--- src/rtl/scan_test_ctrl_if.sv ---
// Host-side bundle for scan_test_ctrl: test request, pattern, status and results.
// The master drives a test request; the slave (the controller) returns the results.
interface scan_test_ctrl_if #(
  parameter int unsigned CHAIN_LEN = 8,
  parameter int unsigned IDX_W     = 4
);
  logic                 start;
  logic [CHAIN_LEN-1:0] pattern;
  logic                 busy;
  logic                 done;
  logic                 pass;
  logic [CHAIN_LEN-1:0] resp;
  logic [IDX_W-1:0]     mismatch_cnt;
  logic [IDX_W-1:0]     first_fail;
  logic [IDX_W-1:0]     last_fail;

  modport master (
    output start, pattern,
    input  busy, done, pass, resp, mismatch_cnt, first_fail, last_fail
  );

  modport slave (
    input  start, pattern,
    output busy, done, pass, resp, mismatch_cnt, first_fail, last_fail
  );
endinterface

--- src/rtl/scan_test_ctrl.sv ---
// Scan test controller: shifts a pattern into a serial chain, unloads it, and reports
// mismatch count plus lowest/highest failing bit positions.
module scan_test_ctrl #(
  parameter int unsigned CHAIN_LEN = 8,
  parameter int unsigned IDX_W     = 4
) (
  input  logic             clk,
  input  logic             reset_n,
  scan_test_ctrl_if.slave  io_ctrl,
  output logic             o_test_mode,
  output logic             o_scan_in,
  input  logic             i_scan_out
);

  localparam int unsigned CntW = (CHAIN_LEN > 1) ? $clog2(CHAIN_LEN) : 1;
  localparam logic [CntW-1:0] CntLast = CntW'(CHAIN_LEN - 1);

  typedef enum logic [1:0] {StIdle, StLoad, StUnload, StDone} state_e;

  state_e               r_state;
  state_e               w_state_next;
  logic [CntW-1:0]      r_cnt;
  logic [CHAIN_LEN-1:0] r_pat;
  logic [CHAIN_LEN-1:0] r_resp;
  logic [IDX_W-1:0]     r_mcnt;
  logic [IDX_W-1:0]     r_first;
  logic [IDX_W-1:0]     r_last;
  logic                 r_pass;
  logic                 r_test_mode;
  logic                 r_scan_in;

  logic                 w_accept;
  logic                 w_cnt_last;
  logic                 w_mismatch;
  logic [CntW-1:0]      w_cnt_inc;

  always_comb begin
    w_accept     = (r_state == StIdle) && io_ctrl.start;
    w_cnt_last   = (r_cnt == CntLast);
    w_cnt_inc    = r_cnt + CntW'(1);
    w_mismatch   = i_scan_out ^ r_pat[r_cnt];
    w_state_next = r_state;
    unique case (r_state)
      StIdle:   if (io_ctrl.start) w_state_next = StLoad;
      StLoad:   if (w_cnt_last) w_state_next = StUnload;
      StUnload: if (w_cnt_last) w_state_next = StDone;
      StDone:   w_state_next = StIdle;
      default:  w_state_next = StIdle;
    endcase
  end

  always_ff @(posedge clk or negedge reset_n) begin
    if (!reset_n) begin
      r_state <= StIdle;
    end else begin
      r_state <= w_state_next;
    end
  end

  always_ff @(posedge clk or negedge reset_n) begin
    if (!reset_n) begin
      r_cnt       <= '0;
      r_pat       <= '0;
      r_resp      <= '0;
      r_mcnt      <= '0;
      r_first     <= '0;
      r_last      <= '0;
      r_pass      <= 1'b0;
      r_test_mode <= 1'b0;
      r_scan_in   <= 1'b0;
    end else begin
      if (w_accept) begin
        r_pat       <= io_ctrl.pattern;
        r_cnt       <= '0;
        r_test_mode <= 1'b1;
        r_scan_in   <= io_ctrl.pattern[0];
        r_resp      <= '0;
        r_mcnt      <= '0;
        r_first     <= '0;
        r_last      <= '0;
        r_pass      <= 1'b0;
      end else if (r_state == StLoad) begin
        // Counter wraps to 0 on the last load shift so unload indexes from bit 0.
        r_cnt     <= w_cnt_last ? '0 : w_cnt_inc;
        r_scan_in <= w_cnt_last ? 1'b0 : r_pat[w_cnt_inc];
      end else if (r_state == StUnload) begin
        r_cnt         <= w_cnt_last ? '0 : w_cnt_inc;
        r_resp[r_cnt] <= i_scan_out;
        if (w_mismatch) begin
          r_mcnt <= r_mcnt + IDX_W'(1);
          r_last <= IDX_W'(r_cnt);
          if (r_mcnt == '0) r_first <= IDX_W'(r_cnt);
        end
        if (w_cnt_last) begin
          r_test_mode <= 1'b0;
          r_pass      <= (r_mcnt == '0) && !w_mismatch;
        end
      end
    end
  end

  assign o_test_mode          = r_test_mode;
  assign o_scan_in            = r_scan_in;
  assign io_ctrl.busy         = (r_state != StIdle);
  assign io_ctrl.done         = (r_state == StDone);
  assign io_ctrl.pass         = r_pass;
  assign io_ctrl.resp         = r_resp;
  assign io_ctrl.mismatch_cnt = r_mcnt;
  assign io_ctrl.first_fail   = r_first;
  assign io_ctrl.last_fail    = r_last;

endmodule

--- src/flat_wrapper.sv ---
// flat-port wrapper written by rule: the top's interface ports become plain ports
module scan_test_ctrl_flat 
#(
  parameter int unsigned CHAIN_LEN = 8,
  parameter int unsigned IDX_W     = 4
)
  (clk, reset_n, o_test_mode, o_scan_in, i_scan_out, io_ctrl_start, io_ctrl_pattern, io_ctrl_busy, io_ctrl_done, io_ctrl_pass, io_ctrl_resp, io_ctrl_mismatch_cnt, io_ctrl_first_fail, io_ctrl_last_fail);
  scan_test_ctrl_if #(.CHAIN_LEN(CHAIN_LEN), .IDX_W(IDX_W)) io_ctrl_i ();
  input  logic clk;
  input  logic reset_n;
  output logic o_test_mode;
  output logic o_scan_in;
  input  logic i_scan_out;
  input wire logic [$bits(io_ctrl_i.start)-1:0] io_ctrl_start;
  input wire logic [$bits(io_ctrl_i.pattern)-1:0] io_ctrl_pattern;
  output wire logic [$bits(io_ctrl_i.busy)-1:0] io_ctrl_busy;
  output wire logic [$bits(io_ctrl_i.done)-1:0] io_ctrl_done;
  output wire logic [$bits(io_ctrl_i.pass)-1:0] io_ctrl_pass;
  output wire logic [$bits(io_ctrl_i.resp)-1:0] io_ctrl_resp;
  output wire logic [$bits(io_ctrl_i.mismatch_cnt)-1:0] io_ctrl_mismatch_cnt;
  output wire logic [$bits(io_ctrl_i.first_fail)-1:0] io_ctrl_first_fail;
  output wire logic [$bits(io_ctrl_i.last_fail)-1:0] io_ctrl_last_fail;
  assign io_ctrl_i.start = io_ctrl_start;
  assign io_ctrl_i.pattern = io_ctrl_pattern;
  assign io_ctrl_busy = io_ctrl_i.busy;
  assign io_ctrl_done = io_ctrl_i.done;
  assign io_ctrl_pass = io_ctrl_i.pass;
  assign io_ctrl_resp = io_ctrl_i.resp;
  assign io_ctrl_mismatch_cnt = io_ctrl_i.mismatch_cnt;
  assign io_ctrl_first_fail = io_ctrl_i.first_fail;
  assign io_ctrl_last_fail = io_ctrl_i.last_fail;
  scan_test_ctrl #(.CHAIN_LEN(CHAIN_LEN), .IDX_W(IDX_W)) u_core (.clk(clk), .reset_n(reset_n), .io_ctrl(io_ctrl_i), .o_test_mode(o_test_mode), .o_scan_in(o_scan_in), .i_scan_out(i_scan_out));
endmodule
--- config.mk ---
export PLATFORM = asap7
export DESIGN_NAME = scan_test_ctrl_flat
export DESIGN_NICKNAME = d
export VERILOG_FILES = /design/src/rtl/scan_test_ctrl_if.sv /design/src/rtl/scan_test_ctrl.sv /design/src/flat_wrapper.sv
export SDC_FILE = /design/constraint.sdc
export NUM_CORES = 1
export LEC_CHECK = 0
export BUFFER_PORTS_ARGS = -buffer_cell BUFx2_ASAP7_75t_R
export CORE_MARGIN = 2
export CORE_UTILIZATION = 50
export CORNER = BC
export CTS_CLUSTER_SIZE = 10
export DETAILED_ROUTE_END_ITERATION = 10
export PLACE_DENSITY = 0.85
export SYNTH_ARGS = -nofsm -noshare
export SYNTH_HDL_FRONTEND = slang
export SYNTH_SLANG_ARGS = --single-unit
--- constraint.sdc ---
# times in ps, capacitances in fF
create_clock -name clk -period 605 [get_ports clk]
set_clock_uncertainty 10 [all_clocks]
set_input_delay 30.25 -clock clk [delete_from_list [all_inputs] [get_ports clk]]
set_output_delay 30.25 -clock clk [all_outputs]
set_load 10 [all_outputs]
--- asap7_excerpts/config.mk ---
# From asap7/config.mk (excerpt)
# A value set with ?= is a default, which the design's own settings replace.
export DONT_USE_CELLS          = *x1p*_ASAP7* *xp*_ASAP7*
export DONT_USE_CELLS          += SDF* ICG*
export PLACE_DENSITY ?= 0.60
export MIN_ROUTING_LAYER       ?= M2
export MIN_CLK_ROUTING_LAYER   ?= M4
export MAX_ROUTING_LAYER       ?= M7
--- asap7_excerpts/tech.lef ---
# From asap7/lef/asap7_tech_1x_201209.lef (excerpt)
LAYER M1
  TYPE ROUTING ;
  DIRECTION VERTICAL ;
  PITCH 0.036 ;
  WIDTH 0.018 ;
END M1
LAYER M2
  TYPE ROUTING ;
  DIRECTION HORIZONTAL ;
  WIDTH 0.018 ;
  PITCH 0.045 0.036 ;
END M2
LAYER M3
  TYPE ROUTING ;
  DIRECTION VERTICAL ;
  PITCH 0.036 ;
  WIDTH 0.018 ;
END M3
LAYER M4
  TYPE ROUTING ;
  DIRECTION HORIZONTAL ;
  PITCH 0.048 ;
  WIDTH 0.024 ;
END M4
LAYER M5
  TYPE ROUTING ;
  DIRECTION VERTICAL ;
  PITCH 0.048 ;
  WIDTH 0.024 ;
END M5
LAYER M6
  TYPE ROUTING ;
  DIRECTION HORIZONTAL ;
  PITCH 0.064 ;
  WIDTH 0.032 ;
END M6
LAYER M7
  TYPE ROUTING ;
  DIRECTION VERTICAL ;
  PITCH 0.064 ;
  WIDTH 0.032 ;
  TYPE ROUTING ;
  DIRECTION VERTICAL ;
END M7
# From asap7/lef/asap7sc7p5t_28_R_1x_220121a.lef (excerpt)
SITE asap7sc7p5t
  CLASS CORE ;
  SIZE 0.054 BY 0.270 ;
END asap7sc7p5t
--- asap7_excerpts/setRC.tcl ---
# From asap7/setRC.tcl (excerpt)
# kohm/um and fF/um, for estimates until the routed wires are extracted.
set_layer_rc -layer M2 -resistance 4.62311E-02 -capacitance 1.84542E-01
set_layer_rc -layer M3 -resistance 3.63251E-02 -capacitance 1.53955E-01
set_layer_rc -layer M4 -resistance 2.03083E-02 -capacitance 1.89434E-01
set_layer_rc -layer M5 -resistance 1.93005E-02 -capacitance 1.71593E-01
set_layer_rc -layer M6 -resistance 1.18619E-02 -capacitance 1.76146E-01
set_layer_rc -layer M7 -resistance 1.25311E-02 -capacitance 1.47030E-01
set_wire_rc -signal -resistance 3.23151E-02 -capacitance 1.73323E-01
set_wire_rc -clock -resistance 5.13971E-02 -capacitance 1.44549E-01
--- asap7_excerpts/cells.lib ---
/* An excerpt, not the whole library; the values are those that the flow read. Cells: for some kinds
   of gate, the type with the most total area after synthesis of run 1. Some cells of the worst
   setup path after synthesis of run 1 are included. Delay tables are given for some arcs of that
   path, cut to the rows and columns near its slews and loads. Where several tables fit an arc's
   edges, the slowest sets its delay; tables that set no delay on this path are left out. Units and
   nominal conditions, the same in each file, are given once. Everything else is left out. */
/* asap7/lib/NLDM/asap7sc7p5t_AO_RVT_FF_nldm_211120.lib.gz */
library (asap7sc7p5t_AO_RVT_FF_nldm_211120) {
  delay_model : table_lookup;
  capacitive_load_unit (1,ff);
  leakage_power_unit : "1pW";
  time_unit : "1ps";
  voltage_unit : "1V";
  nom_temperature : 0;
  nom_voltage : 0.77;
  operating_conditions (PVT_0P77V_0C) {
    process : 1;
    temperature : 0;
    voltage : 0.77;
  }
  cell (AO21x1_ASAP7_75t_R) {
    area : 0.08748;
    leakage_power () {
      value : 82.0151;
    }
    pin (Y) {
      direction : output;
      function : "(A1 * A2) + (B)";
      max_capacitance : 46.08;
    }
    pin (A1) {
      direction : input;
      capacitance : 0.620008;
      rise_capacitance : 0.620008;
      fall_capacitance : 0.611597;
    }
    pin (A2) {
      direction : input;
      capacitance : 0.634173;
      rise_capacitance : 0.634173;
      fall_capacitance : 0.634001;
    }
    pin (B) {
      direction : input;
      capacitance : 0.634463;
      rise_capacitance : 0.626818;
      fall_capacitance : 0.634463;
    }
  }
}
/* asap7/lib/NLDM/asap7sc7p5t_INVBUF_RVT_FF_nldm_220122.lib.gz */
library (asap7sc7p5t_INVBUF_RVT_FF_nldm_211120) {
  lu_table_template (delay_template_7x7_x1) {
    variable_1 : input_net_transition;
    variable_2 : total_output_net_capacitance;
  }
  cell (BUFx4f_ASAP7_75t_R) {
    area : 0.11664;
    pin (Y) {
      direction : output;
      function : "A";
      max_capacitance : 184.32;
      timing () {
        related_pin : "A";
        timing_sense : positive_unate;
        timing_type : combinational;
        cell_fall (delay_template_7x7_x1) {
          index_1 ("20, 40, 80");
          index_2 ("5.76, 11.52");
          values ( \
            "19.7144, 23.497", \
            "24.4244, 28.3201", \
            "30.9928, 35.071" \
          );
        }
      }
    }
    pin (A) {
      direction : input;
      capacitance : 1.08995;
      rise_capacitance : 1.08995;
      fall_capacitance : 1.08939;
    }
  }
}
/* asap7/lib/NLDM/asap7sc7p5t_OA_RVT_FF_nldm_211120.lib.gz */
library (asap7sc7p5t_OA_RVT_FF_nldm_211120) {
  lu_table_template (delay_template_7x7_x1) {
    variable_1 : input_net_transition;
    variable_2 : total_output_net_capacitance;
  }
  cell (OA211x2_ASAP7_75t_R) {
    area : 0.11664;
    leakage_power () {
      value : 109.87;
    }
    pin (Y) {
      direction : output;
      function : "(A1 * B * C) + (A2 * B * C)";
      max_capacitance : 92.16;
    }
    pin (A1) {
      direction : input;
      capacitance : 0.541166;
      rise_capacitance : 0.536639;
      fall_capacitance : 0.541166;
    }
    pin (A2) {
      direction : input;
      capacitance : 0.570419;
      rise_capacitance : 0.570067;
      fall_capacitance : 0.570419;
    }
    pin (B) {
      direction : input;
      capacitance : 0.437017;
      rise_capacitance : 0.437017;
      fall_capacitance : 0.430291;
    }
    pin (C) {
      direction : input;
      capacitance : 0.447261;
      rise_capacitance : 0.447261;
      fall_capacitance : 0.439142;
    }
  }
  cell (OAI21x1_ASAP7_75t_R) {
    area : 0.11664;
    pin (Y) {
      direction : output;
      function : "(!A1 * !A2) + (!B)";
      max_capacitance : 46.08;
      timing () {
        related_pin : "B";
        timing_sense : negative_unate;
        timing_type : combinational;
        when : "(!A1 * A2)";
        cell_rise (delay_template_7x7_x1) {
          index_1 ("10, 20");
          index_2 ("0.72, 1.44");
          values ( \
            "5.77036, 7.0775", \
            "7.50921, 9.28714" \
          );
        }
      }
    }
    pin (A1) {
      direction : input;
      capacitance : 1.23921;
      rise_capacitance : 1.23921;
      fall_capacitance : 1.22492;
    }
    pin (A2) {
      direction : input;
      capacitance : 1.07892;
      rise_capacitance : 1.07761;
      fall_capacitance : 1.07892;
    }
    pin (B) {
      direction : input;
      capacitance : 1.37889;
      rise_capacitance : 1.37827;
      fall_capacitance : 1.37889;
    }
  }
}
/* asap7/lib/NLDM/asap7sc7p5t_SIMPLE_RVT_FF_nldm_211120.lib.gz */
library (asap7sc7p5t_SIMPLE_RVT_FF_nldm_250407) {
  lu_table_template (delay_template_7x7) {
    variable_1 : input_net_transition;
    variable_2 : total_output_net_capacitance;
  }
  cell (AND4x1_ASAP7_75t_R) {
    area : 0.10206;
    pin (Y) {
      direction : output;
      function : "(A * B * C * D)";
      max_capacitance : 46.08;
      timing () {
        related_pin : "C";
        timing_sense : positive_unate;
        timing_type : combinational;
        cell_fall (delay_template_7x7) {
          index_1 ("10, 20, 40");
          index_2 ("1.44, 2.88, 5.76, 11.52");
          values ( \
            "15.187, 18.7223, 25.4877, 38.8496", \
            "18.114, 21.6733, 28.4533, 41.8214", \
            "22.2116, 25.8396, 32.6803, 46.0816" \
          );
        }
      }
    }
    pin (A) {
      direction : input;
      capacitance : 0.65759;
      rise_capacitance : 0.656388;
      fall_capacitance : 0.65759;
    }
    pin (B) {
      direction : input;
      capacitance : 0.613859;
      rise_capacitance : 0.613859;
      fall_capacitance : 0.603316;
    }
    pin (C) {
      direction : input;
      capacitance : 0.612111;
      rise_capacitance : 0.612111;
      fall_capacitance : 0.600632;
    }
    pin (D) {
      direction : input;
      capacitance : 0.630056;
      rise_capacitance : 0.630056;
      fall_capacitance : 0.617848;
    }
  }
  cell (NAND2x1_ASAP7_75t_R) {
    area : 0.08748;
    cell_leakage_power : 73.0228;
    leakage_power () {
      value : 73.0228;
    }
    pin (Y) {
      direction : output;
      function : "(!A) + (!B)";
      max_capacitance : 46.08;
    }
    pin (A) {
      direction : input;
      capacitance : 1.07898;
      rise_capacitance : 1.07898;
      fall_capacitance : 1.04531;
    }
    pin (B) {
      direction : input;
      capacitance : 1.08055;
      rise_capacitance : 1.07894;
      fall_capacitance : 1.08055;
    }
  }
  cell (OR4x1_ASAP7_75t_R) {
    area : 0.10206;
    pin (Y) {
      direction : output;
      function : "(A) + (B) + (C) + (D)";
      max_capacitance : 46.08;
      timing () {
        related_pin : "C";
        timing_sense : positive_unate;
        timing_type : combinational;
        cell_fall (delay_template_7x7) {
          index_1 ("20, 40");
          index_2 ("0.72, 1.44, 2.88");
          values ( \
            "27.6714, 30.5369, 35.2469", \
            "30.6466, 33.6204, 38.3894" \
          );
        }
      }
    }
    pin (A) {
      direction : input;
      capacitance : 0.65693;
      rise_capacitance : 0.65693;
      fall_capacitance : 0.65538;
    }
    pin (B) {
      direction : input;
      capacitance : 0.613645;
      rise_capacitance : 0.602144;
      fall_capacitance : 0.613645;
    }
    pin (C) {
      direction : input;
      capacitance : 0.612334;
      rise_capacitance : 0.599666;
      fall_capacitance : 0.612334;
    }
    pin (D) {
      direction : input;
      capacitance : 0.630443;
      rise_capacitance : 0.61667;
      fall_capacitance : 0.630443;
    }
  }
}
/* asap7/lib/NLDM/asap7sc7p5t_SEQ_RVT_FF_nldm_220123.lib */
library (asap7sc7p5t_SEQ_RVT_FF_nldm_220123) {
  lu_table_template (delay_template_7x7) {
    variable_1 : input_net_transition;
    variable_2 : total_output_net_capacitance;
  }
  cell (DFFASRHQNx1_ASAP7_75t_R) {
    area : 0.37908;
    leakage_power () {
      value : 190.671;
    }
    pin (QN) {
      direction : output;
      function : "IQN";
      max_capacitance : 46.08;
      timing () {
        related_pin : "CLK";
        timing_sense : non_unate;
        timing_type : rising_edge;
        cell_fall (delay_template_7x7) {
          index_1 ("5, 10");
          index_2 ("0.72, 1.44, 2.88");
          values ( \
            "36.5224, 40.4407, 46.7566", \
            "38.0546, 41.9779, 48.2945" \
          );
        }
      }
    }
    pin (CLK) {
      direction : input;
      capacitance : 0.503152;
      rise_capacitance : 0.503152;
      fall_capacitance : 0.502958;
    }
    pin (D) {
      direction : input;
      capacitance : 0.623429;
      rise_capacitance : 0.623429;
      fall_capacitance : 0.620511;
    }
    pin (RESETN) {
      direction : input;
      capacitance : 0.802909;
      rise_capacitance : 0.802909;
      fall_capacitance : 0.800303;
    }
    pin (SETN) {
      direction : input;
      capacitance : 1.16446;
      rise_capacitance : 1.16211;
      fall_capacitance : 1.16446;
    }
    ff (IQN,IQNN) {
      clear : "!SETN";
      clocked_on : "CLK";
      next_state : "!D";
      preset : "!RESETN";
    }
  }
}
### The excerpt's cells in the synthesized netlist of run 1

Cells by type:

| cell type | count | total area (µm²) |
|---|---|---|
| DFFASRHQNx1 | 34 | 12.889 |
| OA211x2 | 19 | 2.216 |
| AO21x1 | 19 | 1.662 |
| NAND2x1 | 17 | 1.487 |
| OAI21x1 | 8 | 0.933 |
| OR4x1 | 5 | 0.510 |
| AND4x1 | 4 | 0.408 |
| BUFx4f | 1 | 0.117 |
| types not in the excerpt (26) | 115 | 9.360 |
| all cells | 222 | 29.583 |

### Slew, load and delay along the worst setup path after synthesis of run 1

Ideal clock, no wire load.

| start of the path | value |
|---|---|
| path kind | reg-to-reg |
| clock arrival at the launching flip-flop | 0.0 ps |

Arc by arc:

| cell type | arc | transitions | input slew (ps) | fanout | load capacitance (fF) | arc delay (ps) | output arrival (ps) |
|---|---|---|---|---|---|---|---|
| DFFASRHQNx1 | CLK -> QN | rise -> fall | 0.0 | 3 | 2.39 | 43.1 | 43.1 |
| BUFx4f | A -> Y | fall -> fall | 24.2 | 10 | 9.12 | 22.9 | 66.0 |
| OA211x2 | B -> Y | fall -> fall | 15.0 | 2 | 2.00 | 29.9 | 95.9 |
| OR3x1 | C -> Y | fall -> fall | 12.7 | 4 | 2.37 | 26.4 | 122.3 |
| AND4x1 | C -> Y | fall -> fall | 16.7 | 7 | 5.20 | 26.2 | 148.4 |
| OR4x1 | C -> Y | fall -> fall | 27.5 | 1 | 1.38 | 31.5 | 179.9 |
| OAI21x1 | B -> Y | fall -> rise | 13.6 | 1 | 0.62 | 6.2 | 186.1 |

| at the end point | value |
|---|---|
| arrival | 186.1 ps |
| required time | 579.1 ps |
| path slack | 393.0 ps |

==> key figures, run 1 <==
Yosys
  • Yosys top cell area share: 0.4357
  • Post-synthesis register bit count: 34
  • Synth warnings: 1
  • Synth unique cells: 34
  • Synth top area cells: DFFASRHQNx1, OA211x2, AO21x1, NAND2x1, INVx1
  • Syn_area_per_cell: 0.1333 um^2
  • Sequential area share after synthesis: 0.4357
  • Area leader, netlist: DFFASRHQNx1
  • Mapped cell area: 29.58 um^2
  • Predominant post-synthesis flop cell: DFFASRHQNx1
  • Async S/R FF share, synth: 1.000
  • Cells after Synth: 222

Hold path
  • Min-Delay Path Class: primary input to flip-flop

Power and ir drop
  • Worst VDD drop: 2436 uV
  • PD cells: 13050 nW/um^2
  • Leakage: 17.42 nW

STA
  • RSZ-0062 raised after global routing: false
  • Final Hold Viols: 0
  • Slew headroom: 0.6339
  • Maximum clock frequency: 3685 MHz
  • Minimum clock period: 271.4 ps
  • Max-slew violations: 0
  • Worst-Margin Slew: 117.2 ps
  • Crit path setup slack, layout: 333.6 ps
  • Crit share post-route: 0.4485
  • Setup TNS: 0 ps
  • Final Setup Violations: 0

GRT
  • GR peak layer: M2
  • Gr ovfl total: 0
  • Global-route wire length before repair: 930 um
  • M2 Use GR: 0.1167
  • Number of global-route vias before repair: 1935
  • Gr usage total: 0.05093
  • Grt M3 use: 0.09611
  • Largest net degree at the start of global routing: 35
  • M4 usage: 0.02277

Routing
  • Drt first pass iters: 4
  • Routed WL: 548 um
  • Vias: 2186
  • Residual DRC: 0
  • ANT nets after route: 0
  • Routed len/inst: 1.593 um
  • Via density: 6.355
  • Initial drt markers: 56

Clocking
  • CTS Hold Bufs: 6
  • Worst skew pair latency: 37 ps
  • CTS tree: done
  • Resized Gates After CTS: 0
  • Num CTS Buffers: 5
  • Clock buffer depth: 2
  • Sink Count: 34
  • Clock slew at reported path FFs: 24 ps
  • H-tree levels: 2
  • CTS root buffer: BUFx2
  • Post-CTS Setup Inserts: 0

Floorplanning
  • Die Ht: 11.69 um
  • Initial Utilization: 0.5330
  • Core area: 55.51 um^2
  • Io pins: 37
  • Chip width: 11.69 um
  • Site row count: 27
  • Die area: 136.7 um^2

Setup path
  • Slowest CP cell: DFFASRHQNx1
  • Worst-path cell chain: INVx1, OA211x2, OR3x1, AND4x1, OR4x1, OAI21x1
  • CP Capture Type: flip-flop
  • Reg-to-reg critical path endpoint: u_core.io_ctrl.last_fail[0]$_DFFE_PN0P_
  • Worst setup path endpoint: u_core.io_ctrl.last_fail[0]$_DFFE_PN0P_
  • RR Startpoint: u_core.r_cnt[2]$_DFFE_PN0P_
  • Critical path type: flip-flop to flip-flop
  • Reg-to-reg slack, setup: 334 ps
  • Critical path startpoint: u_core.r_cnt[2]$_DFFE_PN0P_
  • Arrival @ worst endpoint: 285 ps
  • R2R depth: 6
  • Max FO, Critical Path: 12
  • Critical Path Start Type: flip-flop
  • Worst EP required: 618 ps
  • Crit-path max cell delay: 78 ps

Finish
  • Area of the multi-input gates: 14.03 um^2
  • Register area: 12.89 um^2
  • Area grow syn2layout: 19.37%
  • Number of inserted diodes: 0
  • Share of post-route cells with drive strength above 1: 0.3138
  • Nets: 302
  • # fillers: 322

Outcome
  • Outcome: completed

Place
  • IO buf count: 34
  • Post-DP HPWL: 422.3 um
  • Gpl congestion: 0.5485
  • Pre-CTS WS: 341.6 ps

Job
  • Max_cap viols: 0
==> cells in the mapped netlist, types with 2 or more instances <==
library cell and n:
OR2x2 3, AND3x1 7, NAND2x1 17, OAI21x1 8, OR4x1 5, AND2x2 11
NOR2x1 11, BUFx2 10, AO21x1 19, OR5x1 2, OA211x2 19, AOI21x1 3
OR3x1 15, AND4x1 4, INVx1 33, DFFASRHQNx1 34, OA21x2 4
==> cell usage in the layout (no fill, tap or decap), types with 3 or more instances in the layout <==
master,Yosys,final
OR4x1,5,5
AND4x1,4,4
AND3x1,7,7
AOI21x1,3,3
BUFx2,10,45
OAI21x1,8,8
OR2x2,3,3
OA211x2,19,19
OR3x1,15,15
INVx1,33,33
NAND2x1,17,17
TIEHIx1,1,34
AND2x2,11,11
AO21x1,19,19
NOR2x1,11,11
DFFASRHQNx1,34,34
OA21x2,4,4
==> flip-flops by register name (all words and copies together), names as in the netlist <==
signal,flops
u_core.io_ctrl.first_fail,3
u_core.io_ctrl.last_fail,3
u_core.io_ctrl.pass,1
u_core.r_cnt,3
u_core.o_scan_in,1
u_core.r_state,2
u_core.io_ctrl.mismatch_cnt,4
u_core.o_test_mode,1
u_core.io_ctrl.resp,8
u_core.r_pat,8
==> worst max-delay path: cells and delay by family (launching register included) <==
kind	cells	cell delay, ps
AO/OA/AOI/OAI	2	46
AND/OR/NAND/NOR	3	89
flip-flops	1	78
buffers and inverters	1	30
==> power by group <==
group | switching [mW] | total, mW | leakage, nW | internal [mW]
logic | 0.146 | 0.252 | 13.1 | 0.106
clock network | 0.0275 | 0.0609 | 0.674 | 0.0334
registers | 0.0412 | 0.148 | 3.64 | 0.107
==> area by class of cell <==
cell class	instances	area share
Tie cell	36	0.04459
Tap cell	54	0.04459
Sequential cell	34	0.3650
Timing Repair Buffer	40	0.08258
Multi-Input combinational cell	139	0.3972
Clock buffer	7	0.02353
Inverter	34	0.04253
==> worst min path at each step <==
stage | startpoint | end | slack, ps | cells past startpoint
finish | io_ctrl_pattern[2] | u_core.r_pat[2]$_DFFE_PN0P_ | 4 | 3
global route | io_ctrl_pattern[2] | u_core.r_pat[2]$_DFFE_PN0P_ | 2 | 3
detailed placement | io_ctrl_pattern[4] | u_core.r_pat[4]$_DFFE_PN0P_ | 35 | 2
floorplan | reset_n | u_core.io_ctrl.first_fail[0]$_DFFE_PN0P_ | 3 | 0
CTS | io_ctrl_pattern[2] | u_core.r_pat[2]$_DFFE_PN0P_ | 3 | 3
global placement | io_ctrl_pattern[4] | u_core.r_pat[4]$_DFFE_PN0P_ | 35 | 2
==> per-stage QoR <==
stage / hold WS [ps] / area (um^2) / util / power (mW) / cells
2_1_floorplan: 3.347 / 31.07 / - / 0.3731 / 256
3_3_place_gp: 34.96 / 34.04 / 0.6133 / 0.3986 / 331
4_1_cts: 3.353 / 35.31 / 0.6362 / 0.4615 / 344
5_1_grt: 1.802 / 35.31 / 0.6362 / 0.4770 / 344
3_5_place_dp: 35.17 / 34.04 / 0.6133 / 0.4010 / 331
6_report: 4.362 / 35.31 / 0.6362 / 0.4607 / 344
==> per-layer routing <==
| metal | routed length (um) | share of wire |
|---|---|---|
| M7 | 0 | 0 |
| M6 | 0 | 0 |
| M5 | 19 | 0.035 |
| M4 | 56 | 0.10 |
| M3 | 266 | 0.49 |
| M2 | 206 | 0.38 |
==> kinds of logic after synthesis <==
logic type,after synthesis,synth area share
AOI/OAI and AO/OA,59,0.2193
xor gates and xnor gates,2,0.01084
buffers and inverters,47,0.08724
DFF,34,0.4357
other,2,0.002957
and+or+nand+nor,78,0.2440
Note: power is estimated with default switching activity, not from simulation.
==> inputs of run 2 (changes only) <==
==> constraint.sdc (replaced) <==
# times in ps, capacitances in fF
create_clock -name clk -period 270 [get_ports clk]
set_clock_uncertainty 10 [all_clocks]
set_input_delay 13.5 -clock clk [delete_from_list [all_inputs] [get_ports clk]]
set_output_delay 13.5 -clock clk [all_outputs]
set_load 10 [all_outputs]
==> run 2 against run 1 <==
Maximum frequency up 12%. Sequential share of layout area decreased by 1.8 points. Clock power grew 120%. Design area increased by 5.0%.
==> key figures, run 2 (synthesized netlist as in run 1, its figures left out) <==
Job
  • Max_cap viols: 0

Floorplanning
  • Initial Utilization: 0.5330
  • Core area: 55.51 um^2
  • Site row count: 27
  • Chip width: 11.69 um
  • Die area: 136.7 um^2
  • Die Ht: 11.69 um
  • Io pins: 37

GRT
  • Number of global-route vias before repair: 2176
  • Global-route wire length before repair: 1010 um
  • Largest net degree at the start of global routing: 35
  • Gr ovfl total: 0
  • Gr usage total: 0.05577

Routing
  • Residual DRC: 0
  • Via density: 6.133
  • Initial drt markers: 62
  • Drt first pass iters: 4
  • Routed WL: 611 um
  • Routed len/inst: 1.660 um
  • Vias: 2257
  • ANT nets after route: 0

Setup path
  • Worst EP required: 286 ps
  • Reg-to-reg slack, setup: 29 ps
  • Arrival @ worst endpoint: 257 ps
  • RR Startpoint: u_core.r_cnt[0]$_DFFE_PN0P_
  • Critical path type: flip-flop to flip-flop
  • Max FO, Critical Path: 9
  • R2R depth: 7
  • CP Capture Type: flip-flop
  • Reg-to-reg critical path endpoint: u_core.io_ctrl.first_fail[0]$_DFFE_PN0P_
  • Critical Path Start Type: flip-flop

Clocking
  • Clock buffer depth: 2
  • Worst skew pair latency: 38 ps
  • Num CTS Buffers: 5
  • Clock slew at reported path FFs: 23 ps
  • H-tree levels: 2
  • CTS tree: done
  • Sink Count: 34
  • CTS root buffer: BUFx2

STA
  • Final Hold Viols: 0
  • Slew headroom: 0.6254
  • Max-slew violations: 0
  • Worst-Margin Slew: 119.9 ps
  • Final Setup Violations: 0
  • Setup TNS: 0 ps
  • Maximum clock frequency: 4141 MHz
  • RSZ-0062 raised after global routing: false
  • Minimum clock period: 241.5 ps
  • Crit share post-route: 0.8943

Power and ir drop
  • Psw: 0.4962 mW
  • Worst VDD drop: 5763 uV
  • Internal power: 0.5769 mW
  • Sw Ratio: 0.4624
  • Clock share of power: 0.125
  • PD cells: 28930 nW/um^2
  • Combinational Power Share: 0.604
  • Leakage: 18.62 nW
  • Seq pwr share: 0.271

Finish
  • Area grow syn2layout: 25.38%
  • Number of inserted diodes: 0
  • Nets: 325
  • Most common cell after layout, fill and taps aside: BUFx2
  • Most frequent cells in the layout: BUFx2, DFFASRHQNx1, TIEHIx1
  • Post-route cell area: 37.09 um^2
  • Share of post-route cells with drive strength above 1: 0.3662

Place
  • Post-DP HPWL: 464.8 um
  • IO buf count: 34
  • Dpl cell area: 34.57 um^2
  • Gpl congestion: 0.5615

Hold path
  • Hold path startpoint: io_ctrl_pattern[0]
  • WHS Path Cells: 4
  • Min-Delay Path Class: primary input to flip-flop
  • Worst Hold Path EP: u_core.r_pat[0]$_DFFE_PN0P_

Outcome
  • Outcome: completed
-- run 2: cell types whose count changed in the layout (fill, tap and decap cells not counted), sizes merged --
cell	delta
BUF	+24
-- run 2: final cells by class --
cell class,instances,area (um^2)
fillers,314,18.41
multi-input cells,139,14.03
flip-flops and latches,34,12.89
repair buffers,63,4.680
well taps,54,1.575
tie cells,36,1.575
inverters,34,1.502
clock buffers,8,0.8456
-- run 2: worst max-delay path by stage --
stage	start	endpoint	slack, ps	depth (start not counted)
2_1_floorplan	u_core.r_cnt[2]$_DFFE_PN0P_	u_core.io_ctrl.mismatch_cnt[0]$_DFFE_PN0P_	58	6
3_3_place_gp	u_core.r_cnt[0]$_DFFE_PN0P_	u_core.io_ctrl.first_fail[2]$_DFFE_PN0P_	38	7
3_5_place_dp	u_core.r_cnt[0]$_DFFE_PN0P_	u_core.io_ctrl.first_fail[0]$_DFFE_PN0P_	34	7
4_1_cts	u_core.r_cnt[0]$_DFFE_PN0P_	u_core.io_ctrl.first_fail[0]$_DFFE_PN0P_	30	7
5_1_grt	u_core.r_cnt[0]$_DFFE_PN0P_	u_core.io_ctrl.first_fail[2]$_DFFE_PN0P_	23	7
6_report	u_core.r_cnt[0]$_DFFE_PN0P_	u_core.io_ctrl.first_fail[0]$_DFFE_PN0P_	29	7
-- run 2: critical path, stage by stage (launching register included) --
cell and delay, ps:
DFFASRHQNx1 56, BUFx3 27, AND4x1 17, AO31x2 16, AO21x2 23, OR5x1 42, NAND2x1 15, OA211x2 21
-- run 2: routing by layer --
metal	wire length [um]	GRT usage
M4	61	0.02248
M3	328	0.1250
M5	13	0.01229
M6	0	0
M7	0	0
M2	206	0.1088
-- run 2: repair_timing --
item,CTS,global route
resized for setup,0,0
hold buffers,23,0
setup buffers,0,0
endpoints found under the hold margin,48,0
-- run 2: power groups by stage --
stage / Combinational, mW / Sequential [mW] / Clock [mW]
6_report: 0.648 / 0.291 / 0.134
5_1_grt: 0.672 / 0.295 / 0.140
2_1_floorplan: 0.552 / 0.284 / 0
4_1_cts: 0.647 / 0.291 / 0.134
3_3_place_gp: 0.619 / 0.295 / 0
3_5_place_dp: 0.627 / 0.296 / 0
-- run 2: stage by stage --
step | setup slack, ps | total power [mW] | util | hold slack [ps] | instances
6_report | 28.54 | 1.073 | 0.6682 | 2.042 | 368
5_1_grt | 22.66 | 1.107 | 0.6682 | 1.778 | 368
4_1_cts | 30.16 | 1.072 | 0.6682 | 1.515 | 368
3_5_place_dp | 33.85 | 0.9227 | 0.6228 | 18.39 | 337
3_3_place_gp | 37.83 | 0.9137 | 0.6228 | 18.22 | 337
2_1_floorplan | 58.03 | 0.8359 | - | -13.40 | 256
==> inputs of run 3 (changes only) <==
--- a/config.mk
+++ b/config.mk
@@ -12,6 +12,7 @@
 export CTS_CLUSTER_SIZE = 10
 export DETAILED_ROUTE_END_ITERATION = 10
 export PLACE_DENSITY = 0.85
+export SLEW_MARGIN = 25
 export SYNTH_ARGS = -nofsm -noshare
 export SYNTH_HDL_FRONTEND = slang
 export SYNTH_SLANG_ARGS = --single-unit
==> constraint.sdc (replaced) <==
# times in ps, capacitances in fF
create_clock -name clk -period 240 [get_ports clk]
set_clock_uncertainty 10 [all_clocks]
set_input_delay 12 -clock clk [delete_from_list [all_inputs] [get_ports clk]]
set_output_delay 12 -clock clk [all_outputs]
set_load 10 [all_outputs]
==> run 3 against run 2 <==
Count of clock-buffer cells in the layout is the same. Sequential power grew 12%. Flip-flop and latch count is the same. Routed wire length grew 0.16%. Critical path depth is the same. Clock power grew 13%. Design area grew 1.7%. Cell count grew 1.6%. Hold slack is essentially flat. Largest power group unchanged. Utilization grew 1.1 points. First-iteration DRC count shrank 37%.
==> key figures, run 3 (synthesized netlist as in run 1, its figures left out) <==
Outcome
  • Outcome: completed

Setup path
  • Critical path startpoint: u_core.r_cnt[0]$_DFFE_PN0P_
  • Crit-path max cell delay: 45 ps
  • Reg-to-reg critical path endpoint: u_core.io_ctrl.first_fail[0]$_DFFE_PN0P_
  • Worst EP required: 255 ps
  • CP Capture Type: flip-flop
  • Max FO, Critical Path: 17
  • Slowest CP cell: DFFASRHQNx1
  • R2R depth: 7
  • Worst-path cell chain: BUFx6f, INVx2, AO21x1, AO21x2, OR5x1, NAND2x1, OA211x2
  • Reg-to-reg slack, setup: 8 ps
  • Critical Path Start Type: flip-flop
  • RR Startpoint: u_core.r_cnt[0]$_DFFE_PN0P_
  • Arrival @ worst endpoint: 248 ps
  • Worst setup path endpoint: u_core.io_ctrl.first_fail[0]$_DFFE_PN0P_
  • Critical path type: flip-flop to flip-flop

Finish
  • Number of inserted diodes: 0
  • Non-Filler Instances: 374
  • Area grow syn2layout: 27.50%
  • Nets: 331
  • Most frequent cells in the layout: BUFx2, DFFASRHQNx1, TIEHIx1
  • Most common cell after layout, fill and taps aside: BUFx2
  • Share of post-route cells with drive strength above 1: 0.3781

Routing
  • Residual DRC: 0
  • Vias: 2323
  • Wire length on M2: 223 um
  • Via density: 6.211
  • Drt first pass iters: 4
  • Routed WL: 612 um
  • Initial drt markers: 39
  • Routed len/inst: 1.636 um
  • M3 wire length: 316 um
  • M4 wire len: 57 um
  • ANT nets after route: 0

Power and ir drop
  • PD cells: 32750 nW/um^2
  • Psw: 0.5641 mW
  • Leakage: 19.27 nW
  • Seq pwr share: 0.263
  • Final Power: 1.235 mW
  • Combinational Power Share: 0.614
  • Clock share of power: 0.122
  • Sw Ratio: 0.4567
  • Internal power: 0.6712 mW
  • Worst VDD drop: 6976 uV

STA
  • Minimum clock period: 232.4 ps
  • WHS: 2.073 ps
  • Max-slew violations: 0
  • Final Hold Viols: 0
  • RSZ-0062 raised after global routing: false
  • Final Setup Violations: 0
  • Crit path setup slack, layout: 7.638 ps
  • Slew headroom: 0.6547
  • Setup TNS: 0 ps
  • Worst-Margin Slew: 110.5 ps
  • Maximum clock frequency: 4304 MHz
  • Crit share post-route: 0.9682

Job
  • Max_cap viols: 0

Floorplanning
  • Io pins: 37
  • Initial Utilization: 0.5330
  • Die area: 136.7 um^2
  • Chip width: 11.69 um
  • Die Ht: 11.69 um
  • Core area: 55.51 um^2
  • Site row count: 27

Place
  • IO buf count: 34
  • Pre-CTS WS: 13.16 ps
  • Post-DP HPWL: 457.8 um
  • Placed Cells: 342
  • Gpl congestion: 0.5358

Clocking
  • Resized Gates After CTS: 0
  • Clock slew at reported path FFs: 23 ps
  • Post-CTS Setup Inserts: 0
  • CTS tree: done
  • H-tree levels: 2
  • Clock buffer depth: 2
  • Num CTS Buffers: 5
  • CTS root buffer: BUFx2
  • Sink Count: 34
  • Worst skew pair latency: 38 ps

GRT
  • Number of global-route vias before repair: 2135
  • Gr ovfl total: 0
  • Global-route wire length before repair: 1020 um
  • Largest net degree at the start of global routing: 35
  • Gr usage total: 0.05596

Hold path
  • Min-Delay Path Class: primary input to async pin
run 3: cell types whose count changed in the layout (fill, tap and decap cells not counted), sizes merged:
cell	before	now
BUF	71	77
run 3: worst max-delay path, delay by kind of cell (launching register included):
kind                   cells  cell delay (ps)
AO/OA/AOI/OAI              3               67
AND/OR/NAND/NOR            2               58
flip-flops                 1               45
buffers and inverters      2               37
run 3: final cells by class:
| cell class | instances | area, um^2 |
|---|---|---|
| clock buffers | 8 | 0.8456 |
| fillers | 290 | 17.79 |
| inverters | 34 | 1.502 |
| multi-input cells | 139 | 14.03 |
| flip-flops and latches | 34 | 12.89 |
| well taps | 54 | 1.575 |
| tie cells | 36 | 1.575 |
| repair buffers | 69 | 5.307 |
run 3: power groups by stage:
stage	clock [mW]	combinational [mW]	sequential (mW)
CTS	0.152	0.757	0.325
floorplan	0	0.621	0.320
detailed placement	0	0.730	0.331
global placement	0	0.724	0.330
global route	0.157	0.788	0.330
finish	0.151	0.759	0.325
run 3: layer usage:
metal,GRT usage,part of all wire,vias up
M7,0,0,-
M6,0,0,0
M5,0.01049,0.023,0
M4,0.02102,0.093,23
M3,0.1190,0.52,125
M2,0.1196,0.36,1266
M1,-,-,909
run 3: how the worst min path moves through the flow:
stage	slack, ps	startpoint	endpoint	depth (start not counted)
floorplan	-15	reset_n	u_core.io_ctrl.first_fail[0]$_DFFE_PN0P_	0
global placement	17	io_ctrl_pattern[4]	u_core.r_pat[4]$_DFFE_PN0P_	2
detailed placement	17	io_ctrl_pattern[5]	u_core.r_pat[5]$_DFFE_PN0P_	2
CTS	2	io_ctrl_start	u_core.io_ctrl.resp[7]$_DFFE_PN0P_	3
global route	2	io_ctrl_start	u_core.io_ctrl.resp[7]$_DFFE_PN0P_	3
finish	2	reset_n	u_core.r_pat[3]$_DFFE_PN0P_	3
run 3: per-stage QoR:
step                  util  cell area (um^2)
floorplan                -             31.07
global placement    0.6328             35.12
detailed placement  0.6328             35.12
CTS                 0.6795             37.72
global route        0.6795             37.72
finish              0.6795             37.72
run 3: repair_timing:
item | 4_1_cts | 5_1_grt
hold endpoints to repair | 48 | 0
hold buffers | 24 | 0
setup endpoints to repair | 0 | 0
